## config.mk

```make
export PLATFORM = asap7
export DESIGN_NAME = event_encoder_8to3
export DESIGN_NICKNAME = d
export VERILOG_FILES = /design/src/rtl/event_encoder_8to3.sv
export SDC_FILE = /design/constraint.sdc
export NUM_CORES = 1
export LEC_CHECK = 0
export ABC_AREA = 1
export BUFFER_PORTS_ARGS = -buffer_cell BUFx2_ASAP7_75t_R
export CAP_MARGIN = 10
export CORE_MARGIN = 2
export CORE_UTILIZATION = 30
export CORNER = BC
export CTS_BUF_LIST = BUFx16f_ASAP7_75t_R
export CTS_CLUSTER_SIZE = 12
export DETAILED_ROUTE_END_ITERATION = 10
export PLACE_DENSITY = 0.61
export SYNTH_ARGS = -nofsm -noshare
export SYNTH_HDL_FRONTEND = slang
export SYNTH_SLANG_ARGS = --single-unit
```

## constraint.sdc

```tcl
# times in ps, capacitances in fF
create_clock -name clk -period 170 [get_ports clk]
set_clock_uncertainty 10 [all_clocks]
set_input_delay 34 -clock clk [delete_from_list [all_inputs] [get_ports clk]]
set_output_delay 34 -clock clk [all_outputs]
set_load 1 [all_outputs]
```

## src/rtl/event_encoder_8to3.sv

```systemverilog
// Registered 8-to-3 event encoder.
// Rising edges on req are captured into a pending register and drained one
// index at a time over a valid/ready stream.
// Build option: define EVENT_ENCODER_ROUND_ROBIN_EN to use round-robin selection
// (scan upward from the last loaded index). Otherwise the highest pending index wins.
module event_encoder_8to3 (
    input  logic       clk,
    input  logic       rst,
    input  logic [7:0] req,
    output logic [2:0] out_idx,
    output logic       out_valid,
    input  logic       out_ready,
    output logic [7:0] pending,
    output logic       overflow
);

    localparam logic ST_EMPTY = 1'b0;
    localparam logic ST_FULL  = 1'b1;

    logic       state, state_nxt;
    logic [7:0] req_q;
    logic [7:0] rise;
    logic       any_pend;
    logic       load;
    logic [2:0] sel_idx;
    logic [7:0] load_mask;

`ifdef EVENT_ENCODER_ROUND_ROBIN_EN
    logic [2:0] last;
`endif

    assign rise      = req & ~req_q;
    assign any_pend  = |pending;
    // A load happens whenever there is work and the output slot is free or draining.
    assign load      = any_pend && ((state == ST_EMPTY) || out_ready);
    assign out_valid = (state == ST_FULL);

`ifdef EVENT_ENCODER_ROUND_ROBIN_EN
    // Round-robin pick: first pending bit at last+1, last+2, ... (wrapping), last itself last.
    always_comb begin
        sel_idx = last;
        for (int k = 8; k >= 1; k--) begin
            if (pending[last + 3'(k)]) sel_idx = last + 3'(k);
        end
    end
`else
    // Fixed priority pick: the highest set pending bit wins.
    always_comb begin
        sel_idx = 3'd0;
        for (int i = 0; i < 8; i++) begin
            if (pending[i]) sel_idx = 3'(i);
        end
    end
`endif

    // One-hot of the index consumed from pending this edge.
    always_comb begin
        load_mask = 8'b0;
        if (load) load_mask[sel_idx] = 1'b1;
    end

    // Output FSM: EMPTY waits for work; FULL holds until accepted, then reloads or empties.
    always_comb begin
        state_nxt = state;
        case (state)
            ST_EMPTY: if (any_pend) state_nxt = ST_FULL;
            ST_FULL:  if (out_ready && !any_pend) state_nxt = ST_EMPTY;
            default:  state_nxt = ST_EMPTY;
        endcase
    end

    // Edge capture, pending bookkeeping (a new rise beats a same-edge clear), overflow pulse.
    always_ff @(posedge clk or posedge rst) begin
        if (rst) begin
            req_q    <= 8'b0;
            pending  <= 8'b0;
            overflow <= 1'b0;
        end else begin
            req_q    <= req;
            pending  <= (pending & ~load_mask) | rise;
            overflow <= |(rise & pending & ~load_mask);
        end
    end

    // State and output index; out_idx only moves on a load so it is stable under backpressure.
    always_ff @(posedge clk or posedge rst) begin
        if (rst) begin
            state   <= ST_EMPTY;
            out_idx <= 3'd0;
        end else begin
            state <= state_nxt;
            if (load) out_idx <= sel_idx;
        end
    end

`ifdef EVENT_ENCODER_ROUND_ROBIN_EN
    // Remember the most recent load; reset value 7 makes the first scan start at 0.
    always_ff @(posedge clk or posedge rst) begin
        if (rst)       last <= 3'd7;
        else if (load) last <= sel_idx;
    end
`endif

endmodule

```

==> results of run 1 <==
[where the power goes]
part | leakage (nW) | internal [mW] | switching [mW]
registers | 2.59 | 0.173 | 0.0106
clock network | 0.995 | 0.163 | 0.0719
logic | 10.8 | 0.0728 | 0.0716
[cell usage in the layout (no fill, tap or decap), types with 2 or more instances in the layout]
cell and count:
OAI21x1 10, AO21x2 2, BUFx3 30, AO21x1 6, BUFx6f 5, DFFASRHQNx1 21, AND3x1 4, INVx1 15
BUFx2 26, NAND2x1 8, BUFx16f 3, OA21x2 6, AOI21x1 5, INVx3 2, NOR2x2 3, NOR2x1 4
TIEHIx1 21, INVx2 5, NAND2x2 8
[metrics by stage]
| stage | cell area [um2] | power, mW |
|---|---|---|
| after global routing | 24.33 | 0.5795 |
| after detailed placement | 21.46 | 0.3037 |
| after global placement | 21.46 | 0.3027 |
| after CTS | 23.93 | 0.5560 |
| after floorplan | 16.40 | 0.2552 |
| final | 24.33 | 0.5623 |
[state kept, by name, summed over array words and instances (netlist names)]
register / count
out_idx: 3
req_q: 8
pending: 8
overflow: 1
out_valid: 1
[routing by layer]
layer	share of wire, %	track usage (%)	vias to the layer above
M1	-	-	481
M2	37	6.710	628
M3	51	7.145	45
M4	7.3	1.741	14
M5	4.0	0.8281	0
M6	0	0	0
M7	0	0	-
[kinds of logic (layout without fill, tap and decap cells)]
group / count (synthesis) / in the layout / synth area share, %
buf+inv: 21 / 86 / 6.038
compound gates: 31 / 31 / 21.89
flops: 21 / 21 / 51.51
other cells: 1 / 21 / 0.2830
simple gates: 30 / 30 / 20.28
[worst max-delay path by stage]
stage                    startpoint            endpoint  slack (ps)
4_1_cts        pending[7]$_DFF_PP0_  overflow$_DFF_PP0_         -14
3_5_place_dp   pending[4]$_DFF_PP0_  overflow$_DFF_PP0_         -15
3_3_place_gp   pending[2]$_DFF_PP0_  overflow$_DFF_PP0_         -13
2_1_floorplan  pending[7]$_DFF_PP0_  overflow$_DFF_PP0_         -21
6_report       pending[7]$_DFF_PP0_  overflow$_DFF_PP0_         -14
5_1_grt        pending[7]$_DFF_PP0_  overflow$_DFF_PP0_         -20
[repair_timing]
| item | 4_1_cts | 5_1_grt |
|---|---|---|
| gates resized for setup | 12 | 7 |
| pin swaps | 7 | 8 |
| endpoints found under the hold margin | 8 | 0 |
| setup buffers | 6 | 2 |
| hold buffers | 8 | 0 |
| endpoints found under the setup margin | 16 | 18 |
[worst max-delay path: cells and delay by family, from the launching register on]
kind / cells / cell delay [ps]
flip-flops: 1 / 48
AND/OR/NAND/NOR: 6 / 77
AO/OA/AOI/OAI: 2 / 32
[area by class of cell]
type | count | area [um2]
clock buffer | 3 | 0.9623
clock inverter | 1 | 0.04374
fill | 242 | 23.42
inverter | 21 | 1.050
multi-input combinational | 61 | 6.692
sequential | 21 | 7.961
tap | 50 | 1.458
tie | 21 | 0.9185
timing repair buffer | 61 | 5.249
==> flow_summary.toml, run 1 <==
[run_status]
outcome = "complete, but fails checks"
violations = "negative setup slack"

[timing]
max_freq_ghz = 5.426
finalCritPeriodShare_pct = 108.4
relSlewSlack_pct = 82.51
finalSetupViolations = 9
drv_slew = 0
final.setup.worst_slack_ps = -14.28
period_minus_slack_ps = 184.3
fin_setup_tns_ps = -73.36
rsz0062_at_grt = "yes"
whs_ps = 7.660
hold_violations = 0
worst_pin_slew_ps = 55.96

[floorplanning]
die_w_um = 11.18
die_area_um2 = 124.9
num_rows = 25
initial_core_util_pct = 32.37
die_y_um = 11.18
ios = 24
core_um2 = 47.75

[cts]
clock-root-buffer = "BUFx16f"
cts_buffers = 3
cts_tree = "built"
clk_latency_ps = 29
htree_levels = 1
clk_pin_slew_ps = 9
cts_buffer_depth = 2
cts.sinks = 21

[worst_setup_path]
crit_chain = "NAND2x2 > NOR2x2 > AOI21x1 > NAND2x2 > OAI21x1 > NAND2x1 > NOR2x2 > NAND2x2"
reg2reg_from = "pending[7]$_DFF_PP0_"
cp_max_fo = 5
reg2reg_to = "overflow$_DFF_PP0_"
r2r_setup_slack_ps = -14
crit_type = "flip-flop to flip-flop"
critical_path.max_stage_delay_ps = 48
critical_path.startpoint_type = "flip-flop"
cp.required_ps = 174
crit_slowest_cell = "DFFASRHQNx1"
cp-end-kind = "flip-flop"
arrival_ps = 188
reg2reg_depth = 8
cpMostUsedCell = "NAND2x2"

[placed_design]
portBuffers = 23
dp.cells = 219
dpl.hpwl_um = 263
gp_congestion = 0.5052
dpl_worst_slack_ps = -14.91

[finish]
areaGrowthSynthToFinish_pct = 57.45
drive_above_1_share_pct = 48.15
stdcell_count = 239
utilization_pct = 50.96
diodes = 0
nNetsFinal = 201

[power_and_ir_drop]
power_density_nw_per_um2 = 23110
ir_drop_mv = 7.343
p_leak_nw = 14.43

[routing]
m4_length_um = 24
wl_per_cell_um = 1.377
ant_nets = 0
num_vias = 1168
post-route-drc-count = 0
m3WireLength_um = 169
drt-vias-per-instance = 4.887
wl_um = 329
drt-pass1-iter-count = 2
wl_m2_um = 122
drtIter0Drc = 22

[yosys]
netlist_area_um2 = 15.46
ys_seq_elements = 21
synth_area_per_cell_um2 = 0.1486
synthFlopType = "DFFASRHQNx1"
synth-seq-area-share_pct = 51.51
yosys-top-cells-area = "DFFASRHQNx1 52%, OAI21x1 7.5%, INVx1 5.7%"
synth_top_area_share_pct = 51.51
ys_async_sr_fraction_pct = 100.0
synth_cell_type_count = 19
ys_warn_count = 1
ys_top_cells_by_count = "21 x DFFASRHQNx1, 20 x INVx1, 10 x NAND2x1, 10 x OAI21x1"
yosysMostFrequentCell = "DFFASRHQNx1"
yosys.area.top_type = "DFFASRHQNx1"
syn-instance-count = 104

[global_route]
grt_overflow_total = 0
grt_max_degree = 22
grt_usage_pct = 3.393
grt_pass1_vias = 1205
grt_pass1_wl_um = 555

[worst_hold_path]
hp-class = "input pin to flip-flop"
holdCritStartpoint = "req[6]"
min_path_cells = 2
min_to = "req_q[6]$_DFF_PP0_"

[run]
maxCapViolations = 0
Note: power is estimated with default switching activity, not from simulation.
==> run 2: changes to the inputs <==
--- a/config.mk
+++ b/config.mk
@@ -5,16 +5,15 @@
 export SDC_FILE = /design/constraint.sdc
 export NUM_CORES = 1
 export LEC_CHECK = 0
-export ABC_AREA = 1
 export BUFFER_PORTS_ARGS = -buffer_cell BUFx2_ASAP7_75t_R
-export CAP_MARGIN = 10
+export CAP_MARGIN = 25
 export CORE_MARGIN = 2
 export CORE_UTILIZATION = 30
 export CORNER = BC
 export CTS_BUF_LIST = BUFx16f_ASAP7_75t_R
 export CTS_CLUSTER_SIZE = 12
 export DETAILED_ROUTE_END_ITERATION = 10
-export PLACE_DENSITY = 0.61
+export PLACE_DENSITY = 0.62
 export SYNTH_ARGS = -nofsm -noshare
 export SYNTH_HDL_FRONTEND = slang
 export SYNTH_SLANG_ARGS = --single-unit
==> constraint.sdc (replaced) <==
# times in ps, capacitances in fF
create_clock -name clk -period 170 [get_ports clk]
set_clock_uncertainty 10 [all_clocks]
set_input_delay 34 -clock clk [delete_from_list [all_inputs] [get_ports clk]]
set_output_delay 34 -clock clk [all_outputs]
set_load 2 [all_outputs]
==> flow_summary.toml, run 2 <==
[floorplanning]
die_y_um = 10.70
initial_core_util_pct = 31.27
die_area_um2 = 114.4
ios = 24
num_rows = 24
die_w_um = 10.70
core_um2 = 43.04

[finish]
top_regs = "pending: 8 flops, req_q: 8 flops, out_idx: 3 flops"
stdcell_count = 208
diodes = 0
areaGrowthSynthToFinish_pct = 54.50
final_area_um2 = 20.79
fill_cells = 227
utilization_pct = 48.31
mostFrequentLayoutCells = "31 x BUFx2, 21 x DFFASRHQNx1, 21 x TIEHIx1, 20 x BUFx3, 13 x INVx1"
nNetsFinal = 172
drive_above_1_share_pct = 44.38
layout_commonest_cell = "BUFx2"

[timing]
hold_violations = 0
final.setup.worst_slack_ps = -12.45
relSlewSlack_pct = 83.95
worst_pin_slew_ps = 51.36
period_minus_slack_ps = 182.5
max_freq_ghz = 5.481
drv_slew = 0
finalSetupViolations = 1
finalCritPeriodShare_pct = 107.3
fin_setup_tns_ps = -12.45
rsz0062_at_grt = "yes"

[placed_design]
portBuffers = 23
dp.cells = 195
dpl.hpwl_um = 239.1
gp_congestion = 0.5127
postPlaceCellArea_um2 = 18.98

[cts]
clock-root-buffer = "BUFx16f"
cts_buffer_depth = 2
cts_tree = "built"
cts_buffers = 3
htree_levels = 1
cts.sinks = 21
clk_pin_slew_ps = 8
clk_latency_ps = 28

[worst_setup_path]
crit_slowest_cell = "DFFASRHQNx1"
cp_max_fo = 4
path_buf_inv = 0
cp.required_ps = 183
cp_top_family = "simple AND/OR/NAND/NOR gates"
critical_path.max_stage_delay_ps = 47
arrival_ps = 196
crit_type = "flip-flop to flip-flop"
cp-end-kind = "flip-flop"
critical_path.startpoint_type = "flip-flop"
crit_chain = "AND4x2 > OR5x1 > NOR2x1 > AOI21x1 > AO32x1 > OR3x2"
r2r_setup_slack_ps = -12

[yosys]
netlist_area_um2 = 13.46
synth-seq-area-share_pct = 59.15
synth_top_area_share_pct = 59.15
yosysMostFrequentCell = "DFFASRHQNx1"
ys_warn_count = 1
syn-instance-count = 86
synthFlopType = "DFFASRHQNx1"
yosys.area.top_type = "DFFASRHQNx1"
synth_cell_type_count = 22
synth_area_per_cell_um2 = 0.1565
ys_async_sr_fraction_pct = 100.0
ys_seq_elements = 21
ys_top_cells_by_count = "21 x DFFASRHQNx1, 14 x INVx1, 10 x AO21x1"
yosys-top-cells-area = "DFFASRHQNx1 59%, AO21x1 6.5%, AND3x1 4.6%"

[routing]
drtIter0Drc = 32
post-route-drc-count = 0
ant_nets = 0
drt-vias-per-instance = 5.096
wl_um = 291
wl_per_cell_um = 1.399
drt-pass1-iter-count = 2
num_vias = 1060

[global_route]
grt_overflow_total = 0
grt_pass1_wl_um = 467
grt_usage_pct = 3.199
grt_max_degree = 22
grt_pass1_vias = 1004

[power_and_ir_drop]
p_clk_share_pct = 45.2
p_switching_mw = 0.1314
p_int_mw = 0.3901
p_leak_nw = 11.36
pwr-share-seq_pct = 35.1
p_comb_share_pct = 19.7
ir_drop_mv = 11.05
power_density_nw_per_um2 = 25080
switching_share_pct = 25.19

[run]
maxCapViolations = 0

[run_status]
outcome = "complete, but fails checks"
violations = "negative setup slack"

[worst_hold_path]
hp-class = "input pin to flip-flop"
==> run 2: kinds of logic after synthesis <==
kind of cell    count (synthesis)  synth area share, %
simple gates                   24                16.47
compound gates                 23                17.98
flops                          21                59.15
buf+inv                        17                6.067
other cells                     1               0.3250
==> run 2: path summary, 6_finish.rpt <==
path                                        startpoint                     end  cells past startpoint
worst max register to register    pending[3]$_DFF_PP0_      overflow$_DFF_PP0_                      6
max in group asynchronous                          rst  out_idx[0]$_DFFE_PP0P_                      3
min in group asynchronous                          rst      req_q[0]$_DFF_PP0_                      3
worst min-delay path                            req[5]      req_q[5]$_DFF_PP0_                      2
worst max-delay path              pending[3]$_DFF_PP0_      overflow$_DFF_PP0_                      6
worst min register to register  out_idx[2]$_DFFE_PP0P_  out_idx[2]$_DFFE_PP0P_                      1
==> run 2: cell type report <==
| class | instances | area, um2 | area share [%] |
|---|---|---|---|
| tap | 48 | 1.400 | 6.732 |
| clock buffer | 3 | 0.9623 | 4.628 |
| clock inverter | 1 | 0.05832 | 0.2805 |
| multi-input combinational | 47 | 4.739 | 22.79 |
| timing repair buffer | 51 | 4.010 | 19.28 |
| sequential | 21 | 7.961 | 38.29 |
| inverter | 16 | 0.7436 | 3.576 |
| tie | 21 | 0.9185 | 4.418 |
==> run 2: metrics by stage <==
step                      hold WS [ps]  power, mW  setup slack (ps)
after floorplan                  14.03     0.2415            -18.30
after global placement           26.93     0.2822            -11.78
after detailed placement         27.04     0.2834            -14.55
after CTS                        7.736     0.5239            -14.36
after global routing             8.560     0.5345            -17.15
final                            8.612     0.5215            -12.45
==> run 2: power by group through the flow <==
| stage | logic (mW) | registers (mW) | clock network, mW |
|---|---|---|---|
| floorplan | 0.0547 | 0.187 | 0 |
| global placement | 0.0969 | 0.185 | 0 |
| detailed placement | 0.0978 | 0.186 | 0 |
| CTS | 0.103 | 0.183 | 0.238 |
| global route | 0.109 | 0.184 | 0.242 |
| finish | 0.103 | 0.183 | 0.236 |
==> run 2: routing by layer <==
layer,part of all wire (%),GRT usage [%],wire length [um]
M7,0,0,0
M2,36,6.561,106
M6,0,0,0
M5,3.8,0.9952,11
M4,10,1.827,30
M3,49,6.221,142
==> run 2: what timing repair did <==
action | in CTS | in global routing
hold endpoints to repair | 8 | 0
resized for setup | 2 | 3
pin swaps | 4 | 2
hold buffers | 8 | 0
endpoints found under the setup margin | 2 | 7
setup buffers | 1 | 0
==> run 3: changes to the inputs <==
--- a/config.mk
+++ b/config.mk
@@ -7,12 +7,14 @@
 export LEC_CHECK = 0
 export BUFFER_PORTS_ARGS = -buffer_cell BUFx2_ASAP7_75t_R
 export CAP_MARGIN = 25
+export CORE_ASPECT_RATIO = 1.25
 export CORE_MARGIN = 2
 export CORE_UTILIZATION = 30
 export CORNER = BC
 export CTS_BUF_LIST = BUFx16f_ASAP7_75t_R
 export CTS_CLUSTER_SIZE = 12
 export DETAILED_ROUTE_END_ITERATION = 10
+export GPL_ROUTABILITY_DRIVEN = 0
 export PLACE_DENSITY = 0.62
 export SYNTH_ARGS = -nofsm -noshare
 export SYNTH_HDL_FRONTEND = slang
==> flow_summary.toml, run 3 (synthesis results as in run 2) <==
[cts]
clk_latency_ps = 29
cts.sinks = 21
clk_pin_slew_ps = 8
htree_levels = 1
cts_buffers = 3
cts_buffer_depth = 2
clock-root-buffer = "BUFx16f"
cts_tree = "built"

[power_and_ir_drop]
p_leak_nw = 11.35
ir_drop_mv = 12.38
finalPower_mw = 0.5255
power_density_nw_per_um2 = 25030

[timing]
worst_pin_slew_ps = 130.4
hold_violations = 0
drv_slew = 0
final.setup.worst_slack_ps = -16.69
period_minus_slack_ps = 186.7
finalCritPeriodShare_pct = 109.8
relSlewSlack_pct = 59.26
max_freq_ghz = 5.357
fin_setup_tns_ps = -17.60
rsz0062_at_grt = "yes"
finalSetupViolations = 2

[global_route]
grt_overflow_total = 0
grt_pass1_vias = 1104
grt_max_degree = 22
grt_usage_pct = 3.401
grt_pass1_wl_um = 505

[placed_design]
portBuffers = 23
dpl.hpwl_um = 237.8

[finish]
drive_above_1_share_pct = 43.40
layout_commonest_cell = "BUFx2"
areaGrowthSynthToFinish_pct = 56.02
top_regs = "pending: 8 flops, req_q: 8 flops, out_idx: 3 flops"
utilization_pct = 48.93
nNetsFinal = 171
mostFrequentLayoutCells = "30 x BUFx2, 21 x DFFASRHQNx1, 21 x TIEHIx1, 18 x BUFx3, 14 x INVx1"
diodes = 0

[worst_setup_path]
crit_type = "flip-flop to flip-flop"
cp_max_fo = 4
cp-end-kind = "flip-flop"
arrival_ps = 201
critical_path.startpoint_type = "flip-flop"
cp.required_ps = 184

[routing]
wl_per_cell_um = 1.390
drt-vias-per-instance = 5.033
drtIter0Drc = 29
ant_nets = 0
wl_um = 296
post-route-drc-count = 0
drt-pass1-iter-count = 2
num_vias = 1072

[floorplanning]
die_y_um = 11.49
num_rows = 27
initial_core_util_pct = 31.36
die_area_um2 = 114.8
core_um2 = 42.91
die_w_um = 9.990
ios = 24

[run_status]
violations = "negative setup slack"
outcome = "complete, but fails checks"

[run]
maxCapViolations = 0

[worst_hold_path]
hp-class = "input pin to flip-flop"
-- run 3: repair_timing --
item / in CTS / in global routing
gates cloned: 0 / 0
endpoints found under the hold margin: 8 / 0
setup buffers: 0 / 0
setup endpoints to repair: 3 / 6
pin swaps: 0 / 0
hold buffers: 8 / 0
resized for setup: 5 / 3
-- run 3: final timing paths --
check	from	endpoint	slack, ps	depth (start not counted)
worst max register to register	pending[2]$_DFF_PP0_	overflow$_DFF_PP0_	-17	6
min in group asynchronous	rst	req_q[6]$_DFF_PP0_	26	2
worst min-delay path	req[0]	req_q[0]$_DFF_PP0_	8	2
worst max-delay path	pending[2]$_DFF_PP0_	overflow$_DFF_PP0_	-17	6
max in group asynchronous	rst	out_idx[1]$_DFFE_PP0P_	102	2
worst min register to register	out_idx[2]$_DFFE_PP0P_	out_idx[2]$_DFFE_PP0P_	30	1
-- run 3: power breakdown --
| part | total [mW] | switching (mW) | internal [mW] | leakage (nW) |
|---|---|---|---|---|
| clock network | 0.237 | 0.0739 | 0.163 | 1.01 |
| registers | 0.183 | 0.00937 | 0.174 | 2.60 |
| logic | 0.105 | 0.0497 | 0.0557 | 7.74 |
| total | 0.525 | 0.133 | 0.393 | 11.4 |
-- run 3: metal layers --
| layer | share of wire (%) | global-route usage [%] | routed length (um) | vias to the layer above |
|---|---|---|---|---|
| M2 | 38 | 6.652 | 111 | 590 |
| M5 | 4.7 | 1.258 | 14 | 0 |
| M1 | - | - | - | 416 |
| M4 | 5.7 | 1.455 | 17 | 19 |
| M6 | 0 | 0 | 0 | 0 |
| M3 | 51 | 7.106 | 152 | 47 |
| M7 | 0 | 0 | 0 | - |
-- run 3: critical path: stages (launching register included) --
cell         delay, ps
DFFASRHQNx1         48
AND4x2              20
OR5x1               35
NOR2x1              13
AOI21x1              9
AO32x1              24
OR3x2               22
-- run 3: final cells by class --
type	count	area, um2
Inverter	16	0.7290
Tap cell	54	1.575
Fill cell	229	21.91
Tie cell	21	0.9185
Clock buffer	3	0.9623
Clock inverter	1	0.05832
Sequential cell	21	7.961
Multi-Input combinational cell	47	4.739
Timing Repair Buffer	50	4.053
-- run 3: metrics by stage --
step                area (um2)  std cells  hold slack, ps  setup WS (ps)
detailed placement       19.16        201           27.06         -14.88
finish                   21.00        213           8.426         -16.69
global route             21.00        213           8.141         -19.73
global placement         19.16        201           26.91         -12.34
floorplan                14.33        106           14.03         -18.30
CTS                      20.95        213           7.971         -15.48
